### config.mk
export PLATFORM = asap7
export DESIGN_NAME = onehot_enc
export DESIGN_NICKNAME = d
export VERILOG_FILES = /design/src/rtl/game_pkg.sv /design/src/rtl/onehot_enc.sv
export SDC_FILE = /design/constraint.sdc
export NUM_CORES = 1
export LEC_CHECK = 0
export BUFFER_PORTS_ARGS = -buffer_cell BUFx2_ASAP7_75t_R
export CORE_AREA = 1 1 5.1 5.3
export CORNER = WC
export DETAILED_ROUTE_END_ITERATION = 16
export DIE_AREA = 0 0 6.1 6.3
export PLACE_DENSITY = 0.3
export SLEW_MARGIN = 15
export SYNTH_ARGS = -nofsm -noshare
export SYNTH_HDL_FRONTEND = slang
export SYNTH_SLANG_ARGS = --single-unit
### constraint.sdc
# times in ps, capacitances in fF
create_clock -name vclk -period 350
set_input_delay 70 -clock vclk [all_inputs]
set_output_delay 70 -clock vclk [all_outputs]
set_load 1 [all_outputs]
### src/rtl/game_pkg.sv
// Shared types and sizes for the memory-game sequence checker.
package game_pkg;

   localparam int unsigned MAX_SEQ_LEN = 16;
   localparam int unsigned SYM_W       = 2;
   localparam int unsigned BTN_W       = 4;
   localparam int unsigned IDX_W       = 4;
   localparam int unsigned LEN_W       = 5;

   typedef logic [SYM_W-1:0] sym_t;

   typedef enum logic [2:0] {
      S_IDLE    = 3'd0,
      S_WAIT_IN = 3'd1,
      S_CHECK   = 3'd2,
      S_PASS    = 3'd3,
      S_FAIL    = 3'd4
   } state_t;

endpackage

### src/rtl/onehot_enc.sv
// Converts a button press vector into a symbol and flags simultaneous presses.
module onehot_enc
   import game_pkg::*;
(
   input  logic [BTN_W-1:0] onehot,
   output sym_t             sym_c,
   output logic             any_c,
   output logic             multi_c
);

   always_comb begin
      sym_c   = '0;
      any_c   = |onehot;
      // Clearing the lowest set bit leaves something only if two or more were set.
      multi_c = |(onehot & (onehot - BTN_W'(1)));
      for (int k = BTN_W - 1; k >= 0; k--) begin
         if (onehot[k]) sym_c = SYM_W'(k);
      end
   end

endmodule

# Word-level counts from Yosys, hierarchy flattened
# Cells that the tools add are included.
classes:
  n_addsub: 1
  n_mul: 0
  div_mod_pow: 0
  magnitude_cmp: 0
  eq_ne: 0
  shifts: 0
  mux: 4
  bitwise_logic: 1
  reduce_logical: 2
op_table:
  columns: ["cell", "count"]
  rows:
  - ["$mux 2", 4]
  - ["$reduce_or 4->1", 2]
  - ["$and 4x4->4", 1]
  - ["$sub 4x1->4 const B", 1]
totals:
  register_bits: 0
  latchBits: 0
  mem_bits_rw: 0
  mem_bits_ro: 0
  in_bits: 4
  output_inout_bits: 4
  word_cells: 8
  memories: 0

# Depth between registers and ports, before layout
# Gate-level depths: netlist (run 1).
logic_depth:
  word_depth: 4
  depth_mapped: 3
  ltp_nobuf: 3

# Worst setup path after synthesis (run 1)
# Ideal clock, no wire load.
synth_path:
  path_type: "input port to output port"
  from: "input onehot[0]"
  to: "output multi_c"
  arrival_time_ps: 146.6
  t_required_ps: 280.0
  slack_ps: 133.4
  stages: 2
  path_buffers: 0
  cell_sequence: "MAJx2 -> OA21x2"
synth_via:
  elab_chain_cells: 3
synth_lines:
  columns: ["element", "line_no", "source"]
  rows:
  - ["start: declaration", "onehot_enc.sv:5", "input logic [BTN_W-1:0] onehot,"]
  - ["$sub 4x1->4", "onehot_enc.sv:15", "multi_c = |(onehot & (onehot - BTN_W'(1)));"]
  - ["$and 4x4->4 (*)", "onehot_enc.sv:15", null]
  - ["$reduce_or 4->1 (*)", "onehot_enc.sv:15", null]
  - ["end: declaration", "onehot_enc.sv:8", "output logic multi_c"]
# Every way passes the cells marked *; elsewhere a longest branch is shown, timed or not.

# Worst setup path in the final report (run 1)
# Same ends and word-level chain as after synthesis.

==> results of run 1 <==
==> final timing paths <==
kind      end  slack, ps
min     any_c        216
max   multi_c         61
==> area by class of cell <==
cell class                 count  area, sq um
timing repair buffer           8       0.5832
multi-input combinational      8       0.8311
fill                          86        14.07
inverter                       1      0.04374
tap                           30       0.8748
==> cell usage after synthesis <==
master | number | area, sq um
NOR2x1 | 2 | 0.1750
MAJx2 | 1 | 0.1312
OA21x2 | 2 | 0.2041
AOI21x1 | 1 | 0.1166
OR4x2 | 1 | 0.1166
INVx1 | 1 | 0.04374
OR3x1 | 1 | 0.08748
==> stage by stage <==
| step | area (sq um) | hold slack, ps |
|---|---|---|
| after CTS | 2.333 | 216.5 |
| after detailed placement | 2.333 | 216.0 |
| after floorplan | 0.8748 | 151.7 |
| after global placement | 2.333 | 215.4 |
| final | 2.333 | 215.8 |
| after global routing | 2.333 | 218.5 |
==> cell families (layout without fill, tap and decap cells) <==
family | count (synthesis) | count (layout) | share of synthesized area (%)
AOI/OAI and AO/OA | 3 | 3 | 36.67
adders and majority gates | 1 | 1 | 15.00
and+or+nand+nor | 4 | 4 | 43.33
buffers and inverters | 1 | 9 | 5.000
==> layer usage <==
layer	vias to the layer above	wire (um)	GRT usage [%]
M1	49	-	-
M2	55	10	1.831
M3	14	8	1.139
M4	0	12	1.835
M5	0	0	0
M6	0	0	0
M7	-	0	0
==> power groups by stage <==
stage | logic, mW | registers [mW] | clock network [mW]
2_1_floorplan | 0.00142 | 0 | 0
3_3_place_gp | 0.00336 | 0 | 0
3_5_place_dp | 0.00343 | 0 | 0
4_1_cts | 0.00343 | 0 | 0
5_1_grt | 0.00361 | 0 | 0
6_report | 0.00341 | 0 | 0
==> worst max-delay path: stages <==
cell and delay [ps]:
BUFx2 35, MAJx2 48, OA21x2 35, BUFx2 30
==> results.tsv, run 1 <==
metric	value	unit
status	completed	
grtUsageTotal	0.9222	%
cp-end-kind	primary output	
fp.coreArea	16.40	sq um
start_kind	input port	
cp.required	280	ps
final.setup.worst_slack	60.74	ps
cts_hold_buf	0	
drv_slew	0	
num_vias	118	
dp_cells	47	
io_buffer_count	8	
synthCells	9	
place_congestion	0.4624	
layout_min_cycle_time	289.3	ps
place_ws	60.95	ps
seq_area_frac_synth	0	%
whs_path_depth	3	
rsz0062_at_grt	no	
syn_nets	13	
via_per_inst	2.511	
row_count	15	
drv_cap	0	
first_iter_violations	8	
utilization	14.22	%
dp_hpwl	28.10	um
critical_path_class	in -> out	
nNetsFinal	23	
power_switching	1.542	uW
setup_viol	0	
avgSynthCellArea	0.09722	sq um
min_from	onehot[3]	
cts-resized-gates	0	
internal_power	1.848	uW
switching_share	45.25	%
grt-ovfl-total	0	
final_cells	47	
synthToLayoutAreaGrowth	166.6	%
grt_max_degree	6	
seq_power_share	0	%
grt_pass1_vias	111	
drc	0	
grt_pass1_wl	47	um
p_clk_share	0	%
setup-tns-final	0	ps
dieHeight	6.300	um
relSlewSlack	87.48	%
routed_wl	31	um
antenna_cells	0	
io_pins	8	
ir_drop	0.2333	mV
dr.pass1.iters	2	
pwr-share-comb	100.0	%
drive_above_1_share	70.59	%
fmax	3457	MHz
num-clock-buffers	0	
drtAntennaViolNets	0	
finalHoldViolations	0	
crit_arrival	219	ps
final_cell_mix	8 x BUFx2, 2 x NOR2x1, 2 x OA21x2	
cts_setup_buffers	0	
period_share	82.65	%
seq_cell_count	0	
die_area	38.43	sq um
yosys_warnings	1	
critPathLaunch	onehot[0]	
hp-class	in -> out	
syn_area	0.8750	sq um
start_util	5.335	%
ys_types	7	
power	3.408	uW
p_leak	18.37	nW
crit_fanout	5	
p_per_area	1461	nW/um^2
die_x	6.100	um
worst-slew-pin-transition	40.06	ps
post_drt_wl_per_cell	0.6596	um
regArea	0	sq um
final_common_cell	BUFx2	
No activity file was read; power rests on OpenSTA's default activity.
==> run 2: changes to the inputs <==
Settings changed: ABC_AREA set to 1.
Clock period 350 ps to 270 ps, I/O delays scaled along.
==> results.tsv, run 2 <==
metric	value	unit
status	completed	
cts_hold_buf	0	
grt_pass1_wl	50	um
final_cells	49	
p_per_area	1861	nW/um^2
post_drt_wl_per_cell	0.6122	um
cp.depth	4	
synthCells	11	
crit_arrival	173	ps
synthTopCellsByArea	NAND2x1 32%, NOR2x2 26%, AOI22x1 13%	
seq_power_share	0	%
cts_setup_buffers	0	
grtUsageTotal	0.9606	%
grt_pass1_vias	107	
row_count	15	
yosysTopAreaCell	NAND2x1	
yosys-top-cells-count	4 x NAND2x1, 2 x NOR2x2	
cp.required	216	ps
dr.pass1.iters	2	
slowest_stage	OA21x2	
min_from	onehot[0]	
synth-xor-area-share	0	%
postPlaceCellArea	2.566	sq um
synth_compound_area_share	32.89	%
nNetsFinal	25	
p_clk_share	0	%
yosys.area_share.adder	0	%
drv_cap	0	
ys_types	7	
io_pins	8	
fin_area	2.566	sq um
synth_comb_area_leader	simple AND/OR/NAND/NOR gates	
multi_input_area	1.006	sq um
synth.most_common_cell	NAND2x1	
grt-ovfl-total	0	
grt_max_degree	5	
final_common_cell	BUFx2	
yosys.area_share.simple	57.89	%
finalHoldViolations	0	
die_area	38.43	sq um
num-clock-buffers	0	
p_leak	19.43	nW
cp_top_family	buffers and inverters	
seq_area_frac_synth	0	%
drtAntennaViolNets	0	
synth_top_cell_area_share	31.58	%
cts-resized-gates	0	
start_util	6.755	%
switching_share	53.38	%
num_vias	115	
regArea	0	sq um
first_iter_violations	1	
whs_path_depth	3	
avgSynthCellArea	0.1007	sq um
drv_slew	0	
io_buffer_count	8	
cp-end-kind	primary output	
layout_min_cycle_time	227.3	ps
cp-endpoint	sym_c[1]	
pwr-share-comb	100.0	%
dieHeight	6.300	um
die_x	6.100	um
ir_drop	0.2263	mV
fill_cells	84	
worst-slew-pin-transition	40.53	ps
antenna_cells	0	
critPathBufInv	2	
fmax	4400	MHz
routed_wl	30	um
critPathLaunch	onehot[0]	
fp.coreArea	16.40	sq um
syn_area	1.108	sq um
seq_cell_count	0	
power_switching	2.549	uW
synthToLayoutAreaGrowth	131.6	%
start_kind	input port	
cp_common_cell	BUFx2	
via_per_inst	2.347	
max_stage_delay	34	ps
internal_power	2.207	uW
crit_fanout	3	
path_cells	BUFx2 -> NOR2x2 -> OA21x2 -> BUFx2	
rsz0062_at_grt	no	
hp-class	in -> out	
power	4.776	uW
drive_above_1_share	63.16	%
syn_nets	15	
relSlewSlack	87.33	%
finalHoldWorstSlack	179.3	ps
drc	0	
setup-tns-final	0	ps
yosys_warnings	1	
period_share	84.18	%
final_cell_mix	8 x BUFx2, 4 x NAND2x1, 2 x NOR2x2	
critical_path_class	in -> out	
dp_hpwl	30.30	um
dp_cells	49	
setup_viol	0	
place_congestion	0.4573	
run 2: per-layer routing:
layer / global-route usage (%) / part of all wire (%) / up-vias / wire length, um
M3: 1.627 / 30 / 10 / 9
M6: 0 / 0 / 0 / 0
M4: 0.9174 / 30 / 0 / 9
M2: 2.238 / 37 / 54 / 11
M7: 0 / 0 / - / 0
M5: 0 / 0 / 0 / 0
M1: - / - / 51 / -
run 2: cell families after synthesis:
kind of cell,Yosys count
AND/OR/NAND/NOR,6
AO/OA/AOI/OAI,3
buffers and inverters,2
run 2: worst min path at each step:
stage	to	slack, ps
detailed placement	sym_c[0]	180
global placement	sym_c[0]	179
global route	sym_c[0]	182
finish	sym_c[0]	179
CTS	sym_c[0]	180
floorplan	sym_c[0]	116
run 2: final cells by class:
cell class	instances	area share [%]
timing repair buffer	8	22.73
multi-input combinational	9	39.20
inverter	2	3.977
tap	30	34.09
run 2: per-stage QoR:
step | setup slack (ps) | utilization (%)
5_1_grt | 38.49 | 15.64
3_3_place_gp | 42.74 | 15.64
3_5_place_dp | 42.29 | 15.64
2_1_floorplan | 112.0 | -
6_report | 42.72 | 15.64
4_1_cts | 42.00 | 15.64
run 2: power groups by stage:
stage | combinational (mW) | sequential (mW) | clock (mW)
after floorplan | 0.00209 | 0 | 0
after global placement | 0.00485 | 0 | 0
after detailed placement | 0.00485 | 0 | 0
after CTS | 0.00487 | 0 | 0
after global routing | 0.00506 | 0 | 0
final | 0.00478 | 0 | 0
==> run 3: changes to the inputs <==
Clock period 270 ps to 195 ps, I/O delays scaled along.
==> results.tsv, run 3 (same netlist as run 2, synthesis figures left out) <==
metric	value	unit
status	completed	
die_x	6.100	um
io_pins	8	
min_from	onehot[1]	
ir_drop	0.3514	mV
crit_fanout	4	
grt_pass1_wl	50	um
cp_top_family	buffers and inverters	
min_to	sym_c[0]	
fin_area	2.683	sq um
antenna_cells	0	
worst-slew-pin-transition	40.47	ps
postPlaceCellArea	2.639	sq um
first_iter_violations	10	
final_common_cell	BUFx2	
routed-wl-m3	10	um
routed_wl	31	um
place_ws	-0.3567	ps
utilization	16.36	%
period_share	97.08	%
top_layer	M4	
layout_min_cycle_time	189.3	ps
seq_cell_count	0	
cp.required	156	ps
final.setup.worst_slack	5.689	ps
relSlewSlack	87.35	%
cp-end-kind	primary output	
fmax	5282	MHz
drc	0	
drv_cap	0	
path_cells	BUFx2 -> NAND2x1 -> AOI22x1 -> BUFx2	
critPathBufInv	2	
grt_pass1_vias	115	
post_drt_wl_per_cell	0.6200	um
p_per_area	2680	nW/um^2
setup_viol	0	
final_cell_mix	6 x BUFx2, 4 x NAND2x1, 3 x BUFx3	
num-clock-buffers	0	
whs_path_depth	4	
wl_m2	12	um
dr_wl_m4	8	um
fill_cells	82	
multi_input_area	1.006	sq um
rsz0062_at_grt	no	
io_buffer_count	8	
setup-tns-final	0	ps
row_count	15	
grt-ovfl-total	0	
num_vias	119	
drv_slew	0	
finalHoldViolations	0	
die_area	38.43	sq um
hp-class	in -> out	
start_kind	input port	
grt_max_degree	5	
dieHeight	6.300	um
dr.pass1.iters	2	
finalHoldWorstSlack	154.0	ps
power	7.189	uW
via_per_inst	2.380	
place_congestion	0.4573	
start_util	6.755	%
slowest_stage	BUFx2	
regArea	0	sq um
nNetsFinal	26	
max_stage_delay	35	ps
final_cells	50	
drtAntennaViolNets	0	
crit_arrival	150	ps
grtUsageTotal	0.9606	%
dp_hpwl	29.70	um
drive_above_1_share	65.00	%
cp_common_cell	BUFx2	
critical_path_class	in -> out	
synthToLayoutAreaGrowth	142.1	%
cts_hold_buf	0	
dp_cells	50	
p_leak	21.79	nW
fp.coreArea	16.40	sq um
==> run 3: changes by cell type in the layout (fill, tap and decap cells not counted), sizes merged <==
cell,delta
BUF,+1
==> run 3: worst max-delay path by stage <==
| stage | from | endpoint | slack (ps) | depth (start not counted) |
|---|---|---|---|---|
| finish | onehot[3] | multi_c | 6 | 4 |
| detailed placement | onehot[0] | sym_c[1] | -0.4 | 4 |
| floorplan | onehot[0] | sym_c[1] | 67 | 2 |
| global placement | onehot[0] | sym_c[1] | -0.2 | 4 |
| CTS | onehot[0] | sym_c[1] | 0.02 | 4 |
| global route | onehot[3] | multi_c | 0.5 | 4 |
==> run 3: report_power, final <==
group          switching, mW  leakage (nW)  internal, mW
Sequential                 0             0             0
Combinational        0.00361          21.8       0.00355
Clock                      0             0             0
==> run 3: metal layers <==
metal / GRT usage, % / up-vias
M5: 0 / 0
M6: 0 / 0
M2: 2.442 / 58
M7: 0 / -
M3: 1.465 / 8
M4: 0.9174 / 0
M1: - / 53
==> run 3: repair_timing <==
action                                  CTS  global route
pin swaps                                 1             3
endpoints found under the setup margin    1             3
gates resized for setup                   1             2
setup buffers                             0             0
==> run 3: final cells by class <==
class | instances | share of cell area, %
inverter | 2 | 3.804
tap | 30 | 32.61
multi-input combinational | 9 | 37.50
timing repair buffer | 9 | 26.09
==> run 3: worst min-delay path: cells and delay by family <==
family	cells	cell delay [ps]
buf+inv	3	61
compound gates	1	14
